[src/rtl/trigger_surround_cache_p.sv]
// Trigger-surround capture cache: rings ADC samples, detects a level/rising trigger,
// freezes a DEPTH-sample window around it and shifts the window out serially, MSB first.
module trigger_surround_cache_p #(
   parameter int unsigned DATA_W  = 8,
   parameter int unsigned DEPTH   = 32,
   parameter int unsigned PRE     = 16,
   parameter int unsigned TIMER_W = 32
) (
   input  logic               clk_i,
   input  logic               rst_ni,
   input  logic               start_i,
   input  logic               adc_rdy_i,
   input  logic [DATA_W-1:0]  adc_data_i,
   input  logic [DATA_W-1:0]  trig_level_i,
   input  logic               trig_mode_i,
   input  logic               sbf_i,
   output logic               busy_o,
   output logic               trd_o,
   output logic [TIMER_W-1:0] trigtm_o,
   output logic               sd_o,
   output logic               sd_valid_o,
   output logic               cd_o
);

   localparam int unsigned PtrW = $clog2(DEPTH);
   localparam int unsigned BitW = (DATA_W > 1) ? $clog2(DATA_W) : 1;

   typedef enum logic [2:0] {StIdle, StFill, StArmed, StPost, StHold, StSend} state_e;

   state_e              state_q, state_d;
   logic [PtrW-1:0]     wr_ptr_q, wr_ptr_d, rd_ptr_q, rd_ptr_d, trig_ptr_q, trig_ptr_d;
   logic [PtrW-1:0]     pre_cnt_q, pre_cnt_d, post_cnt_q, post_cnt_d, word_cnt_q, word_cnt_d;
   logic [BitW-1:0]     bit_cnt_q, bit_cnt_d;
   logic [DATA_W-1:0]   prev_q, prev_d, shreg_q, shreg_d;
   logic [TIMER_W-1:0]  timer_q, timer_d, trigtm_q, trigtm_d;
   logic                trd_q, trd_d, cd_q, cd_d, sd_valid_q, sd_valid_d;
   logic [DATA_W-1:0]   ring_q [DEPTH];
   logic                ring_we, start_ok, trig_hit;
   logic [PtrW-1:0]     rd_start, rd_nxt;

   assign start_ok = start_i && (state_q == StIdle || state_q == StHold);
   assign trig_hit = trig_mode_i ? (prev_q < trig_level_i && adc_data_i >= trig_level_i)
                                 : (adc_data_i >= trig_level_i);
   // Oldest kept sample sits PRE entries behind the trigger slot.
   assign rd_start = trig_ptr_q - PtrW'(PRE);
   assign rd_nxt   = rd_ptr_q + PtrW'(1);

   always_comb begin
      state_d    = state_q;
      wr_ptr_d   = wr_ptr_q;
      rd_ptr_d   = rd_ptr_q;
      trig_ptr_d = trig_ptr_q;
      pre_cnt_d  = pre_cnt_q;
      post_cnt_d = post_cnt_q;
      word_cnt_d = word_cnt_q;
      bit_cnt_d  = bit_cnt_q;
      prev_d     = prev_q;
      shreg_d    = shreg_q;
      timer_d    = timer_q;
      trigtm_d   = trigtm_q;
      trd_d      = trd_q;
      cd_d       = cd_q;
      sd_valid_d = sd_valid_q;
      ring_we    = 1'b0;

      if ((state_q == StFill || state_q == StArmed || state_q == StPost) && timer_q != '1) begin
         timer_d = timer_q + TIMER_W'(1);
      end

      if (start_ok) begin
         trd_d     = 1'b0;
         cd_d      = 1'b0;
         trigtm_d  = '0;
         timer_d   = '0;
         wr_ptr_d  = '0;
         pre_cnt_d = '0;
         prev_d    = '0;
         state_d   = StFill;
      end else begin
         unique case (state_q)
            StIdle: ;
            StFill: begin
               if (adc_rdy_i) begin
                  ring_we   = 1'b1;
                  wr_ptr_d  = wr_ptr_q + PtrW'(1);
                  prev_d    = adc_data_i;
                  pre_cnt_d = pre_cnt_q + PtrW'(1);
                  if (pre_cnt_q == PtrW'(PRE - 1)) state_d = StArmed;
               end
            end
            StArmed: begin
               if (adc_rdy_i) begin
                  ring_we  = 1'b1;
                  wr_ptr_d = wr_ptr_q + PtrW'(1);
                  prev_d   = adc_data_i;
                  if (trig_hit) begin
                     trd_d      = 1'b1;
                     trigtm_d   = timer_q;
                     trig_ptr_d = wr_ptr_q;
                     post_cnt_d = '0;
                     state_d    = StPost;
                  end
               end
            end
            StPost: begin
               if (adc_rdy_i) begin
                  ring_we    = 1'b1;
                  wr_ptr_d   = wr_ptr_q + PtrW'(1);
                  prev_d     = adc_data_i;
                  post_cnt_d = post_cnt_q + PtrW'(1);
                  if (post_cnt_q == PtrW'(DEPTH - PRE - 2)) state_d = StHold;
               end
            end
            StHold: begin
               if (sbf_i) begin
                  rd_ptr_d   = rd_start;
                  shreg_d    = ring_q[rd_start];
                  word_cnt_d = '0;
                  bit_cnt_d  = '0;
                  sd_valid_d = 1'b1;
                  state_d    = StSend;
               end
            end
            StSend: begin
               if (bit_cnt_q == BitW'(DATA_W - 1)) begin
                  if (word_cnt_q == PtrW'(DEPTH - 1)) begin
                     sd_valid_d = 1'b0;
                     shreg_d    = '0;
                     cd_d       = 1'b1;
                     state_d    = StHold;
                  end else begin
                     rd_ptr_d   = rd_nxt;
                     shreg_d    = ring_q[rd_nxt];
                     word_cnt_d = word_cnt_q + PtrW'(1);
                     bit_cnt_d  = '0;
                  end
               end else begin
                  shreg_d   = shreg_q << 1;
                  bit_cnt_d = bit_cnt_q + BitW'(1);
               end
            end
            default: state_d = StIdle;
         endcase
      end
   end

   always_ff @(posedge clk_i or negedge rst_ni) begin
      if (!rst_ni) begin
         state_q    <= StIdle;
         wr_ptr_q   <= '0;
         rd_ptr_q   <= '0;
         trig_ptr_q <= '0;
         pre_cnt_q  <= '0;
         post_cnt_q <= '0;
         word_cnt_q <= '0;
         bit_cnt_q  <= '0;
         prev_q     <= '0;
         shreg_q    <= '0;
         timer_q    <= '0;
         trigtm_q   <= '0;
         trd_q      <= 1'b0;
         cd_q       <= 1'b0;
         sd_valid_q <= 1'b0;
      end else begin
         state_q    <= state_d;
         wr_ptr_q   <= wr_ptr_d;
         rd_ptr_q   <= rd_ptr_d;
         trig_ptr_q <= trig_ptr_d;
         pre_cnt_q  <= pre_cnt_d;
         post_cnt_q <= post_cnt_d;
         word_cnt_q <= word_cnt_d;
         bit_cnt_q  <= bit_cnt_d;
         prev_q     <= prev_d;
         shreg_q    <= shreg_d;
         timer_q    <= timer_d;
         trigtm_q   <= trigtm_d;
         trd_q      <= trd_d;
         cd_q       <= cd_d;
         sd_valid_q <= sd_valid_d;
      end
   end

   // Sample storage carries no reset; contents are only read after a full capture.
   always_ff @(posedge clk_i) begin
      if (ring_we) ring_q[wr_ptr_q] <= adc_data_i;
   end

   assign busy_o     = (state_q == StFill) || (state_q == StArmed) ||
                       (state_q == StPost) || (state_q == StSend);
   assign trd_o      = trd_q;
   assign trigtm_o   = trigtm_q;
   assign cd_o       = cd_q;
   assign sd_valid_o = sd_valid_q;
   assign sd_o       = sd_valid_q & shreg_q[DATA_W-1];

endmodule

[config.mk]
export PLATFORM = asap7
export DESIGN_NAME = trigger_surround_cache_p
export DESIGN_NICKNAME = d
export VERILOG_FILES = /design/src/rtl/trigger_surround_cache_p.sv
export SDC_FILE = /design/constraint.sdc
export NUM_CORES = 1
export LEC_CHECK = 0
export BUFFER_PORTS_ARGS = -buffer_cell BUFx3_ASAP7_75t_R
export CORE_ASPECT_RATIO = 1.25
export CORE_MARGIN = 0.75
export CORE_UTILIZATION = 50
export CORNER = TC
export DETAILED_ROUTE_END_ITERATION = 10
export PLACE_DENSITY = 0.75
export RECOVER_POWER = 100
export SLEW_MARGIN = 20
export SYNTH_ARGS = -nofsm -noshare
export SYNTH_HDL_FRONTEND = slang
export SYNTH_SLANG_ARGS = --single-unit
[constraint.sdc]
# times in ps, capacitances in fF
create_clock -name clk_i -period 559 [get_ports clk_i]
set_clock_uncertainty 10 [all_clocks]
set_input_delay 167.7 -clock clk_i [delete_from_list [all_inputs] [get_ports clk_i]]
set_output_delay 167.7 -clock clk_i [all_outputs]
set_load 10 [all_outputs]
==> results of run 1 <==
## registers in the layout, summed over array words and instances, names as in the netlist, 3 cells and up
signal / flops
ring_q: 256
shreg_q: 8
rd_ptr_q: 5
timer_q: 32
bit_cnt_q: 3
trigtm_o: 32
state_q: 3
pre_cnt_q: 5
wr_ptr_q: 5
word_cnt_q: 5
trig_ptr_q: 5
prev_q: 8
post_cnt_q: 5
## stage by stage
step	util	cells	hold slack, ps
2_1_floorplan	-	2640	45.3
3_3_place_gp	0.510	2730	46.5
3_5_place_dp	0.510	2730	47.4
4_1_cts	0.525	2768	46.9
5_1_grt	0.524	2770	48.6
6_report	0.524	2770	46.5
## area by class of cell
class | instances | area share
inverter | 233 | 0.0315
clock inverter | 7 | 0.00256
tie | 119 | 0.0160
clock buffer | 31 | 0.0262
tap | 206 | 0.0185
sequential | 375 | 0.369
multi-input combinational | 1699 | 0.509
timing repair buffer | 100 | 0.0273
## critical path: stages (launching register included)
cell	delay (ps)
DFFASRHQNx1	87
BUFx24	48
BUFx12f	33
BUFx6f	67
OA211x2	75
OR3x1	34
AO33x2	43
OA21x2	25
AO21x1	22
## cell usage after synthesis, types with 9 or more instances
library cell	n
NAND2x1	328
AO21x1	305
OA211x2	257
DFFHQNx1	256
NOR2x1	241
INVx1	233
BUFx2	210
OR3x1	153
DFFASRHQNx1	119
OA21x2	103
AND3x1	69
OAI21x1	47
OR4x1	34
AND2x2	31
AND4x1	18
OR2x2	18
AO33x2	12
AOI21x1	9
OR5x1	9
## metal layers
| metal | share of wire | GRT usage | vias up |
|---|---|---|---|
| M7 | 0.00077 | 0 | - |
| M6 | 0.00039 | 0 | 2 |
| M5 | 0.027 | 0.0251 | 6 |
| M4 | 0.12 | 0.0256 | 170 |
| M3 | 0.52 | 0.288 | 1849 |
| M2 | 0.33 | 0.291 | 13000 |
| M1 | - | - | 8554 |
## path summary, 6_finish.rpt
path                            slack (ps)           end
worst max-delay path                   -11    shreg_q[2]
worst min-delay path                    47  bit_cnt_q[2]
worst max register to register         -11    shreg_q[2]
worst min register to register          47  bit_cnt_q[2]
max in group asynchronous              236   rd_ptr_q[1]
min in group asynchronous              113  trigtm_o[25]
## power groups by stage
stage / Combinational, uW / Clock (uW) / Sequential [uW]
6_report: 2340 / 620 / 1500
5_1_grt: 2410 / 641 / 1520
4_1_cts: 2320 / 619 / 1500
3_5_place_dp: 2310 / 0 / 1520
3_3_place_gp: 2290 / 0 / 1520
2_1_floorplan: 2050 / 0 / 1460
## cell families (layout without fill, tap and decap cells)
logic type / Yosys count / in the layout / synth area share
AND/OR/NAND/NOR: 911 / 911 / 0.261
XOR/XNOR: 16 / 16 / 0.00825
flip-flops: 375 / 375 / 0.385
buffers and inverters: 447 / 371 / 0.0835
adder cells (fa/ha/maj): 1 / 1 / 0.000422
other: 1 / 119 / 0.000141
AO/OA/AOI/OAI: 771 / 771 / 0.261
## placed cells by master, fill, tap and decap left out, drive strengths merged
cell type  instances
OR2               18
AND4              18
AO33              12
AOI211             2
TIEHI            119
CKINVDC            1
OR5                9
INV              239
AO32               8
AOI21              9
AO21             305
OR4               35
OA33               5
NOR2             241
DFFHQN           256
AOI22              3
OA31               1
AND2              33
BUF              131
OA221              2
NAND3              1
OA21             103
XNOR2              8
DFFASRHQN        119
AND5               2
OA211            257
NAND2            329
MAJ                1
AO22               7
NOR3               3
XOR2               8
OR3              153
OA22               6
AO211              2
OAI21             47
OAI22              2
AND3              69
==> key figures, run 1 <==
Detailed routing
  • First DRT Iteration DRCs: 634
  • DRC: 0
  • WL M3: 4030 um
  • TritonRoute pass-1 iters: 6
  • Total wire length: 7770 um
  • Drt via density: 8.51
  • Wirelength per Cell: 2.80 um
  • Total number of vias: 23600
  • DR WL M4: 955 um
  • Final antenna-violating net count: 0
  • M2 Wirelength: 2560 um

Cells and area
  • Share of post-route cells with drive strength above 1: 0.233
  • Post-synthesis to final-layout area growth: 4.37%
  • Register area: 120 sq um
  • Antenna fix cells: 0
  • Final #Nets: 2571
  • Post-route cell area: 324 sq um
  • Multi-input logic area: 165 sq um
  • FILL cells: 3087

Pwr
  • Power Internal: 2650 uW
  • Clock Power Share: 0.139
  • Sequential Power Share: 0.337
  • Logic gate share of total power: 0.525
  • Leakage: 0.257 uW
  • Power consumption: 4470 uW
  • Pwr/cell area: 13800 mW/mm^2
  • Psw: 1820 uW
  • Sw Ratio: 0.407
  • Peak VDD IR: 5.38 mV

Global routing
  • First-pass GRT wire length: 11500 um
  • Gr ovfl total: 0
  • Total track usage: 0.130
  • Pin count of the biggest net entering global routing: 239
  • Vias in the first global route: 20700

Synth
  • Synth area leader: DFFHQNx1
  • Post-synthesis average cell area: 0.123 sq um
  • Mapped Area: 311 sq um
  • Synth Warn #: 1
  • Top-area cell type share of the netlist area: 0.240
  • Post-synth ARST share: 0.317
  • Cells after Synth: 2522
  • Yosys reg bits: 375
  • Unique masters post-synth: 41
  • Sequential fraction of the synthesis area: 0.385
  • Top area cells in the synthesized netlist: DFFHQNx1 (24%), DFFASRHQNx1 (15%), OA211x2 (9.6%)
  • Primary FF master, synth: DFFHQNx1

Worst setup path
  • R2R depth: 8
  • Crit path capture type: flop
  • Critical Path Start Type: flop
  • Crit path max fanout: 89
  • CP Launch Point: rd_ptr_q[1]
  • Crit path DAT: 647 ps
  • WP data required: 636 ps
  • CP Class: reg -> reg
  • Reg-to-Reg Start: rd_ptr_q[1]

Outcome
  • Status: finished with violations
  • Failing checks: negative setup slack

Min path
  • Worst Hold Depth: 1
  • Min-delay src: bit_cnt_q[2]
  • Worst Hold Class: reg -> reg

Clocking
  • Hold_buf cts: 0
  • CTS tree: built
  • CTS max path bufs: 3
  • Clock slew seen by the registers of the worst setup and hold paths: 19 ps
  • H-tree Lvls: 1
  • Post CTS Setup Buffer Count: 0
  • CTS resizes: 0
  • Clock Latency Late Sink: 95 ps
  • Clock tree root driver cell: BUFx8
  • Num Clock Sinks: 375
  • TritonCTS Buffers: 21

Place
  • IO Port Bufs: 58
  • Dpl hpwl: 5220 um
  • DP Worst Slack: 56.2 ps
  • Area after DPL: 316 sq um
  • Gpl congestion: 0.607

Timing
  • Total Neg Setup Slack: -47.8 ps
  • Setup WS post-layout: -11.0 ps
  • Min Tclk post-route: 570 ps
  • Final worst-path cycle share: 1.02
  • Max Fclk: 1750 MHz
  • Fin. Hold Viols: 0
  • Final Max Slew Viols: 0
  • Setup Viol. Count Final: 7
  • Slew margin rel.: 0.125
  • Worst slew pin tran: 280 ps
  • RSZ-0062 raised after global routing: no

Floorplanning
  • Die Width: 23.8 um
  • IO Pins: 59
  • Site row count: 103
  • Core Area: 619 sq um
  • Starting Density: 0.502
  • Die area: 699 sq um
  • Die height: 29.4 um

Run
  • Max-cap viol count: 0
No activity file was read; power rests on OpenSTA's default activity.
==> run 2: changes to the inputs <==
--- a/config.mk
+++ b/config.mk
@@ -11,6 +11,7 @@
 export CORE_UTILIZATION = 50
 export CORNER = TC
 export DETAILED_ROUTE_END_ITERATION = 10
+export GPL_TIMING_DRIVEN = 0
 export PLACE_DENSITY = 0.75
 export RECOVER_POWER = 100
 export SLEW_MARGIN = 20
==> run 2 against run 1 <==
The flow now finishes without violations. Wire length rose by 30%. Combinational power is 10% higher. Count of clock-buffer cells in the layout fell by 1. Final area increased by 3.3%. Highest routed layer unchanged.
==> key figures, run 2 (synthesis results as in run 1) <==
Timing
  • Min Tclk post-route: 492 ps (was 570 ps)
  • Setup Viol. Count Final: 0 (was 7)
  • Final Max Slew Viols: 0 (unchanged)
  • Setup WS post-layout: 66.8 ps (was -11.0 ps)
  • Fin. Hold Viols: 0 (unchanged)
  • RSZ-0062 raised after global routing: no (unchanged)
  • Max Fclk: 2030 MHz (was 1750 MHz)
  • Final worst-path cycle share: 0.880 (was 1.02)
  • Slew margin rel.: 0.308 (was 0.125)
  • Worst slew pin tran: 221 ps (was 280 ps)
  • Total Neg Setup Slack: 0 ps (was -47.8 ps)

Global routing
  • Vias in the first global route: 22700 (was 20700)
  • First-pass GRT wire length: 14100 um (was 11500 um)
  • Total track usage: 0.169 (was 0.130)
  • Gr ovfl total: 0 (unchanged)
  • Pin count of the biggest net entering global routing: 47 (was 239)

Clocking
  • CTS max path bufs: 3 (unchanged)
  • Hold_buf cts: 0 (unchanged)
  • Post CTS Setup Buffer Count: 0 (unchanged)
  • Clock tree root driver cell: BUFx8 (unchanged)
  • CTS resizes: 0 (unchanged)
  • Clock Latency Late Sink: 95 ps (about the same)
  • TritonCTS Buffers: 21 (unchanged)
  • H-tree Lvls: 1 (unchanged)
  • CTS tree: built (unchanged)
  • Clock slew seen by the registers of the worst setup and hold paths: 17 ps (was 19 ps)
  • Num Clock Sinks: 375 (unchanged)

Detailed routing
  • Drt via density: 8.80 (was 8.51)
  • Wirelength per Cell: 3.43 um (was 2.80 um)
  • Final antenna-violating net count: 0 (unchanged)
  • DRC: 0 (unchanged)
  • WL M3: 4820 um (was 4030 um)
  • M2 Wirelength: 2820 um (was 2560 um)
  • DR WL M4: 1490 um (was 955 um)
  • First DRT Iteration DRCs: 985 (was 634)
  • Total wire length: 10100 um (was 7770 um)
  • Total number of vias: 25900 (was 23600)
  • TritonRoute pass-1 iters: 5 (was 6)

Worst setup path
  • Crit path capture type: output port (was flop)
  • CP Buf/Inv Count: 2 (was 3)
  • WP data required: 381 ps (was 636 ps)
  • CP Class: reg -> out (was reg -> reg)
  • CP cell instances: BUFx2 -> NAND2x1 -> OA21x2 -> BUFx2 (was BUFx24 -> BUFx12f -> BUFx6f -> OA211x2 -> OR3x1 -> AO33x2 -> OA21x2 -> AO21x1)
  • Critical Path Start Type: flop (unchanged)
  • Crit path max fanout: 10 (was 89)
  • CP max-delay cell: DFFASRHQNx1 (unchanged)
  • Critical path's top delay family: buffers and inverters (was compound AO/OA/AOI/OAI gates)
  • Levels on crit path: 4 (was 8)
  • R2R depth: 9 (was 8)
  • CP dominant cell by count: BUFx2
  • Crit path DAT: 314 ps (was 647 ps)
  • CP max stage delay: 62 ps (was 87 ps)

Pwr
  • Pwr/cell area: 13900 mW/mm^2 (was 13800 mW/mm^2)
  • Peak VDD IR: 3.76 mV (was 5.38 mV)
  • Leakage: 0.269 uW (was 0.257 uW)

Floorplanning
  • Die area: 699 sq um (unchanged)
  • Core Area: 619 sq um (unchanged)
  • Site row count: 103 (unchanged)
  • Die Width: 23.8 um (unchanged)
  • Die height: 29.4 um (unchanged)
  • IO Pins: 59 (unchanged)
  • Starting Density: 0.502 (unchanged)

Cells and area
  • Final #Nets: 2742 (was 2571)
  • Largest register FFs: 256 (unchanged)
  • FILL cells: 3166 (was 3087)
  • Register area: 120 sq um (unchanged)
  • Antenna fix cells: 0 (unchanged)
  • Share of post-route cells with drive strength above 1: 0.279 (was 0.233)
  • Commonest non-fill, non-tap cell in the layout: NAND2x1 (unchanged)
  • Multi-input logic area: 165 sq um (about the same)
  • Most flop-heavy register: ring_q (unchanged)
  • Most frequent cells in the layout: NAND2x1 (329), AO21x1 (305), BUFx2 (257), OA211x2 (257), DFFHQNx1 (256) (was NAND2x1 (329), AO21x1 (305), OA211x2 (257))
  • Post-synthesis to final-layout area growth: 7.78% (was 4.37%)

Outcome
  • Status: finished clean (was finished with violations)

Place
  • IO Port Bufs: 55 (was 58)
  • DP Worst Slack: 40.3 ps (was 56.2 ps)
  • Gpl congestion: 0.754 (was 0.607)
  • Dpl hpwl: 7610 um (was 5220 um)

Run
  • Max-cap viol count: 0 (unchanged)

Min path
  • Worst Hold Class: reg -> reg (unchanged)
  • Worst Hold Depth: 1 (unchanged)
[run 2: power by group]
group / switching (uW) / internal, uW / total [uW]
registers: 280 / 1220 / 1500
logic: 1430 / 1150 / 2580
clock network: 291 / 294 / 584
[run 2: path summary, 6_finish.rpt]
| kind | startpoint | to | slack [ps] |
|---|---|---|---|
| setup / recovery | state_q[0] | busy_o | 67 |
| hold / removal | bit_cnt_q[2] | bit_cnt_q[2] | 48 |
| setup reg to reg | timer_q[2] | timer_q[10] | 79 |
| hold reg to reg | bit_cnt_q[2] | bit_cnt_q[2] | 48 |
| max in group asynchronous | rst_ni | shreg_q[0] | 149 |
| min in group asynchronous | rst_ni | timer_q[19] | 101 |
[run 2: per-stage QoR]
stage	hold WS (ps)	util	area [sq um]	power, uW	std cells
final	48.0	0.542	335	4670	2940
after global routing	50.6	0.542	335	4720	2940
after CTS	48.6	0.544	336	4590	2940
after detailed placement	49.2	0.530	328	4020	2903
after global placement	47.6	0.528	327	4000	2901
after floorplan	45.3	-	316	3510	2640
[run 2: final cells by class]
class,count,area share
Timing Repair Buffer,57,0.0131
Clock buffer,30,0.0228
Clock inverter,7,0.00344
Inverter,233,0.0304
Tie cell,119,0.0155
Multi-Input combinational cell,1699,0.493
Buffer,214,0.0468
Tap cell,206,0.0179
Sequential cell,375,0.357
[run 2: metal layers]
metal | vias to the layer above | global-route usage | part of all wire
M2 | 13600 | 0.334 | 0.28
M1 | 8895 | - | -
M5 | 57 | 0.0889 | 0.083
M4 | 622 | 0.0551 | 0.15
M3 | 2691 | 0.345 | 0.48
M6 | 25 | 0.00164 | 0.0051
M7 | - | 0.00992 | 0.0071
==> run 3: changes to the inputs <==
--- a/config.mk
+++ b/config.mk
@@ -13,7 +13,6 @@
 export DETAILED_ROUTE_END_ITERATION = 10
 export GPL_TIMING_DRIVEN = 0
 export PLACE_DENSITY = 0.75
-export RECOVER_POWER = 100
 export SLEW_MARGIN = 20
 export SYNTH_ARGS = -nofsm -noshare
 export SYNTH_HDL_FRONTEND = slang
==> run 3 against run 2 <==
Worst hold slack worse by 0.36 ps. Non-clock buffer count unchanged. Critical path depth is the same. First-iteration DRC count down 5.3%. Count of clock-buffer cells in the layout did not move. Register-to-register slack improved by 29 ps. Combinational power is essentially flat. Final cell count unchanged. Clock power about the same. Wire length is 0.14% lower. Flip-flop and latch count is the same. Global-route usage unchanged. Critical endpoint unchanged. Largest cell class unchanged.
==> key figures, run 3 (synthesis results as in run 1) <==
Outcome
  • Status: finished clean (unchanged)

Cells and area
  • Post-synthesis to final-layout area growth: 8.22% (was 7.78%)
  • Antenna fix cells: 0 (unchanged)
  • Most flop-heavy register: ring_q (unchanged)
  • Share of post-route cells with drive strength above 1: 0.280 (was 0.279)
  • Largest register FFs: 256 (unchanged)
  • Multi-input logic area: 165 sq um (about the same)
  • FILL cells: 3140 (was 3166)
  • Post-route cell area: 336 sq um (was 335 sq um)
  • Most frequent cells in the layout: NAND2x1 (328), AO21x1 (305), OA211x2 (257) (was NAND2x1 (329), AO21x1 (305), BUFx2 (257), OA211x2 (257), DFFHQNx1 (256))
  • Register area: 120 sq um (unchanged)
  • Final core occ: 0.544 (was 0.542)
  • Commonest non-fill, non-tap cell in the layout: NAND2x1 (unchanged)
  • Final #Nets: 2742 (unchanged)

Clocking
  • Clock slew seen by the registers of the worst setup and hold paths: 19 ps (was 17 ps)
  • Clock tree root driver cell: BUFx8 (unchanged)
  • H-tree Lvls: 1 (unchanged)
  • Post CTS Setup Buffer Count: 0 (unchanged)
  • TritonCTS Buffers: 21 (unchanged)
  • CTS max path bufs: 3 (unchanged)
  • CTS resizes: 0 (unchanged)
  • Hold_buf cts: 0 (unchanged)
  • CTS tree: built (unchanged)
  • Num Clock Sinks: 375 (unchanged)
  • Clock Latency Late Sink: 98 ps (was 95 ps)

Global routing
  • Gr ovfl total: 0 (unchanged)
  • Vias in the first global route: 22700 (unchanged)
  • Total track usage: 0.169 (unchanged)
  • Pin count of the biggest net entering global routing: 47 (unchanged)
  • First-pass GRT wire length: 14100 um (unchanged)

Min path
  • Min-delay src: timer_q[21] (was bit_cnt_q[2])
  • Worst Hold Class: reg -> reg (unchanged)
  • Worst Hold Depth: 1 (unchanged)
  • Worst Hold Endpoint: trigtm_o[21] (was bit_cnt_q[2])

Worst setup path
  • Crit path DAT: 310 ps (was 314 ps)
  • Reg-to-Reg Start: state_q[0] (was timer_q[2])
  • Crit path capture type: output port (unchanged)
  • WP data required: 381 ps (about the same)
  • Crit path max fanout: 10 (unchanged)
  • Critical path's top delay family: buffers and inverters (unchanged)
  • R2R Setup Slk: 108 ps (was 79 ps)
  • CP Buf/Inv Count: 2 (unchanged)
  • R2R depth: 9 (unchanged)
  • CP cell instances: BUFx2 -> NAND2x1 -> OA21x2 -> BUFx3 (was BUFx2 -> NAND2x1 -> OA21x2 -> BUFx2)
  • Critical Path Start Type: flop (unchanged)
  • CP max-delay cell: DFFASRHQNx1 (unchanged)
  • CP max stage delay: 62 ps (about the same)
  • CP Class: reg -> out (unchanged)
  • CP Launch Point: state_q[0] (unchanged)
  • Worst r2r dst: ring_q[30][6] (was timer_q[10])

Place
  • Area after DPL: 328 sq um (unchanged)
  • Dpl hpwl: 7610 um (unchanged)
  • Gpl congestion: 0.754 (unchanged)
  • IO Port Bufs: 55 (unchanged)

Floorplanning
  • Die area: 699 sq um (unchanged)
  • Core Area: 619 sq um (unchanged)
  • Die height: 29.4 um (unchanged)
  • Site row count: 103 (unchanged)
  • IO Pins: 59 (unchanged)
  • Starting Density: 0.502 (unchanged)
  • Die Width: 23.8 um (unchanged)

Detailed routing
  • Total wire length: 10100 um (about the same)
  • Final antenna-violating net count: 0 (unchanged)
  • DRC: 0 (unchanged)
  • First DRT Iteration DRCs: 933 (was 985)
  • Wirelength per Cell: 3.43 um (about the same)
  • TritonRoute pass-1 iters: 7 (was 5)
  • Total number of vias: 25800 (was 25900)
  • Drt via density: 8.77 (was 8.80)

Timing
  • Slew margin rel.: 0.565 (was 0.308)
  • Final Max Slew Viols: 0 (unchanged)
  • Min Tclk post-route: 488 ps (was 492 ps)
  • Worst slew pin tran: 139 ps (was 221 ps)
  • Fin. Hold Viols: 0 (unchanged)
  • Total Neg Setup Slack: 0 ps (unchanged)
  • Final worst-path cycle share: 0.873 (was 0.880)
  • Max Fclk: 2050 MHz (was 2030 MHz)
  • Setup Viol. Count Final: 0 (unchanged)
  • RSZ-0062 raised after global routing: no (unchanged)

Pwr
  • Power consumption: 4680 uW (was 4670 uW)
  • Peak VDD IR: 3.75 mV (was 3.76 mV)
  • Leakage: 0.273 uW (was 0.269 uW)
  • Pwr/cell area: 13900 mW/mm^2 (about the same)

Run
  • Max-cap viol count: 0 (unchanged)
run 3: cell count changes in the layout (fill, tap and decap cells not counted):
cell / delta
NAND2x2: +1
BUFx24: +1
OR4x2: +1
OR4x1: -1
BUFx4: +1
BUFx6f: +1
BUFx3: +40
BUFx16f: +1
BUFx2: -44
NAND2x1: -1
run 3: stage by stage:
step	std cells	hold slack, ps	setup slack [ps]
floorplan	2640	45.3	105
global placement	2901	47.6	41.3
detailed placement	2903	49.2	40.3
CTS	2940	48.6	68.1
global route	2940	50.6	64.9
finish	2940	47.6	70.9
run 3: metal layers:
metal	track usage	vias up	routed length [um]
M7	0.00992	-	75
M6	0.00164	21	32
M5	0.0889	55	848
M4	0.0551	584	1500
M3	0.345	2708	4800
M2	0.334	13500	2830
M1	-	8895	-
run 3: layout make-up:
type / instances / area share
Sequential cell: 375 / 0.356
Clock buffer: 30 / 0.0228
Multi-Input combinational cell: 1699 / 0.491
Buffer: 214 / 0.0469
Tap cell: 206 / 0.0179
Timing Repair Buffer: 57 / 0.0166
Tie cell: 119 / 0.0155
Clock inverter: 7 / 0.00342
Inverter: 233 / 0.0303
run 3: worst max-delay path by stage:
stage          slack, ps             to  cells after the start
4_1_cts               68         busy_o                      4
2_1_floorplan        105  ring_q[30][5]                      8
6_report              71         busy_o                      4
5_1_grt               65         busy_o                      4
3_3_place_gp          41  ring_q[30][5]                      9
3_5_place_dp          40  ring_q[30][6]                      9
run 3: power by group:
group | internal (uW) | leakage, uW | switching [uW] | total, uW
sequential | 1220 | 0.0753 | 279 | 1500
combinational | 1170 | 0.184 | 1430 | 2600
clock | 293 | 0.0128 | 291 | 585
total | 2680 | 0.273 | 2000 | 4680
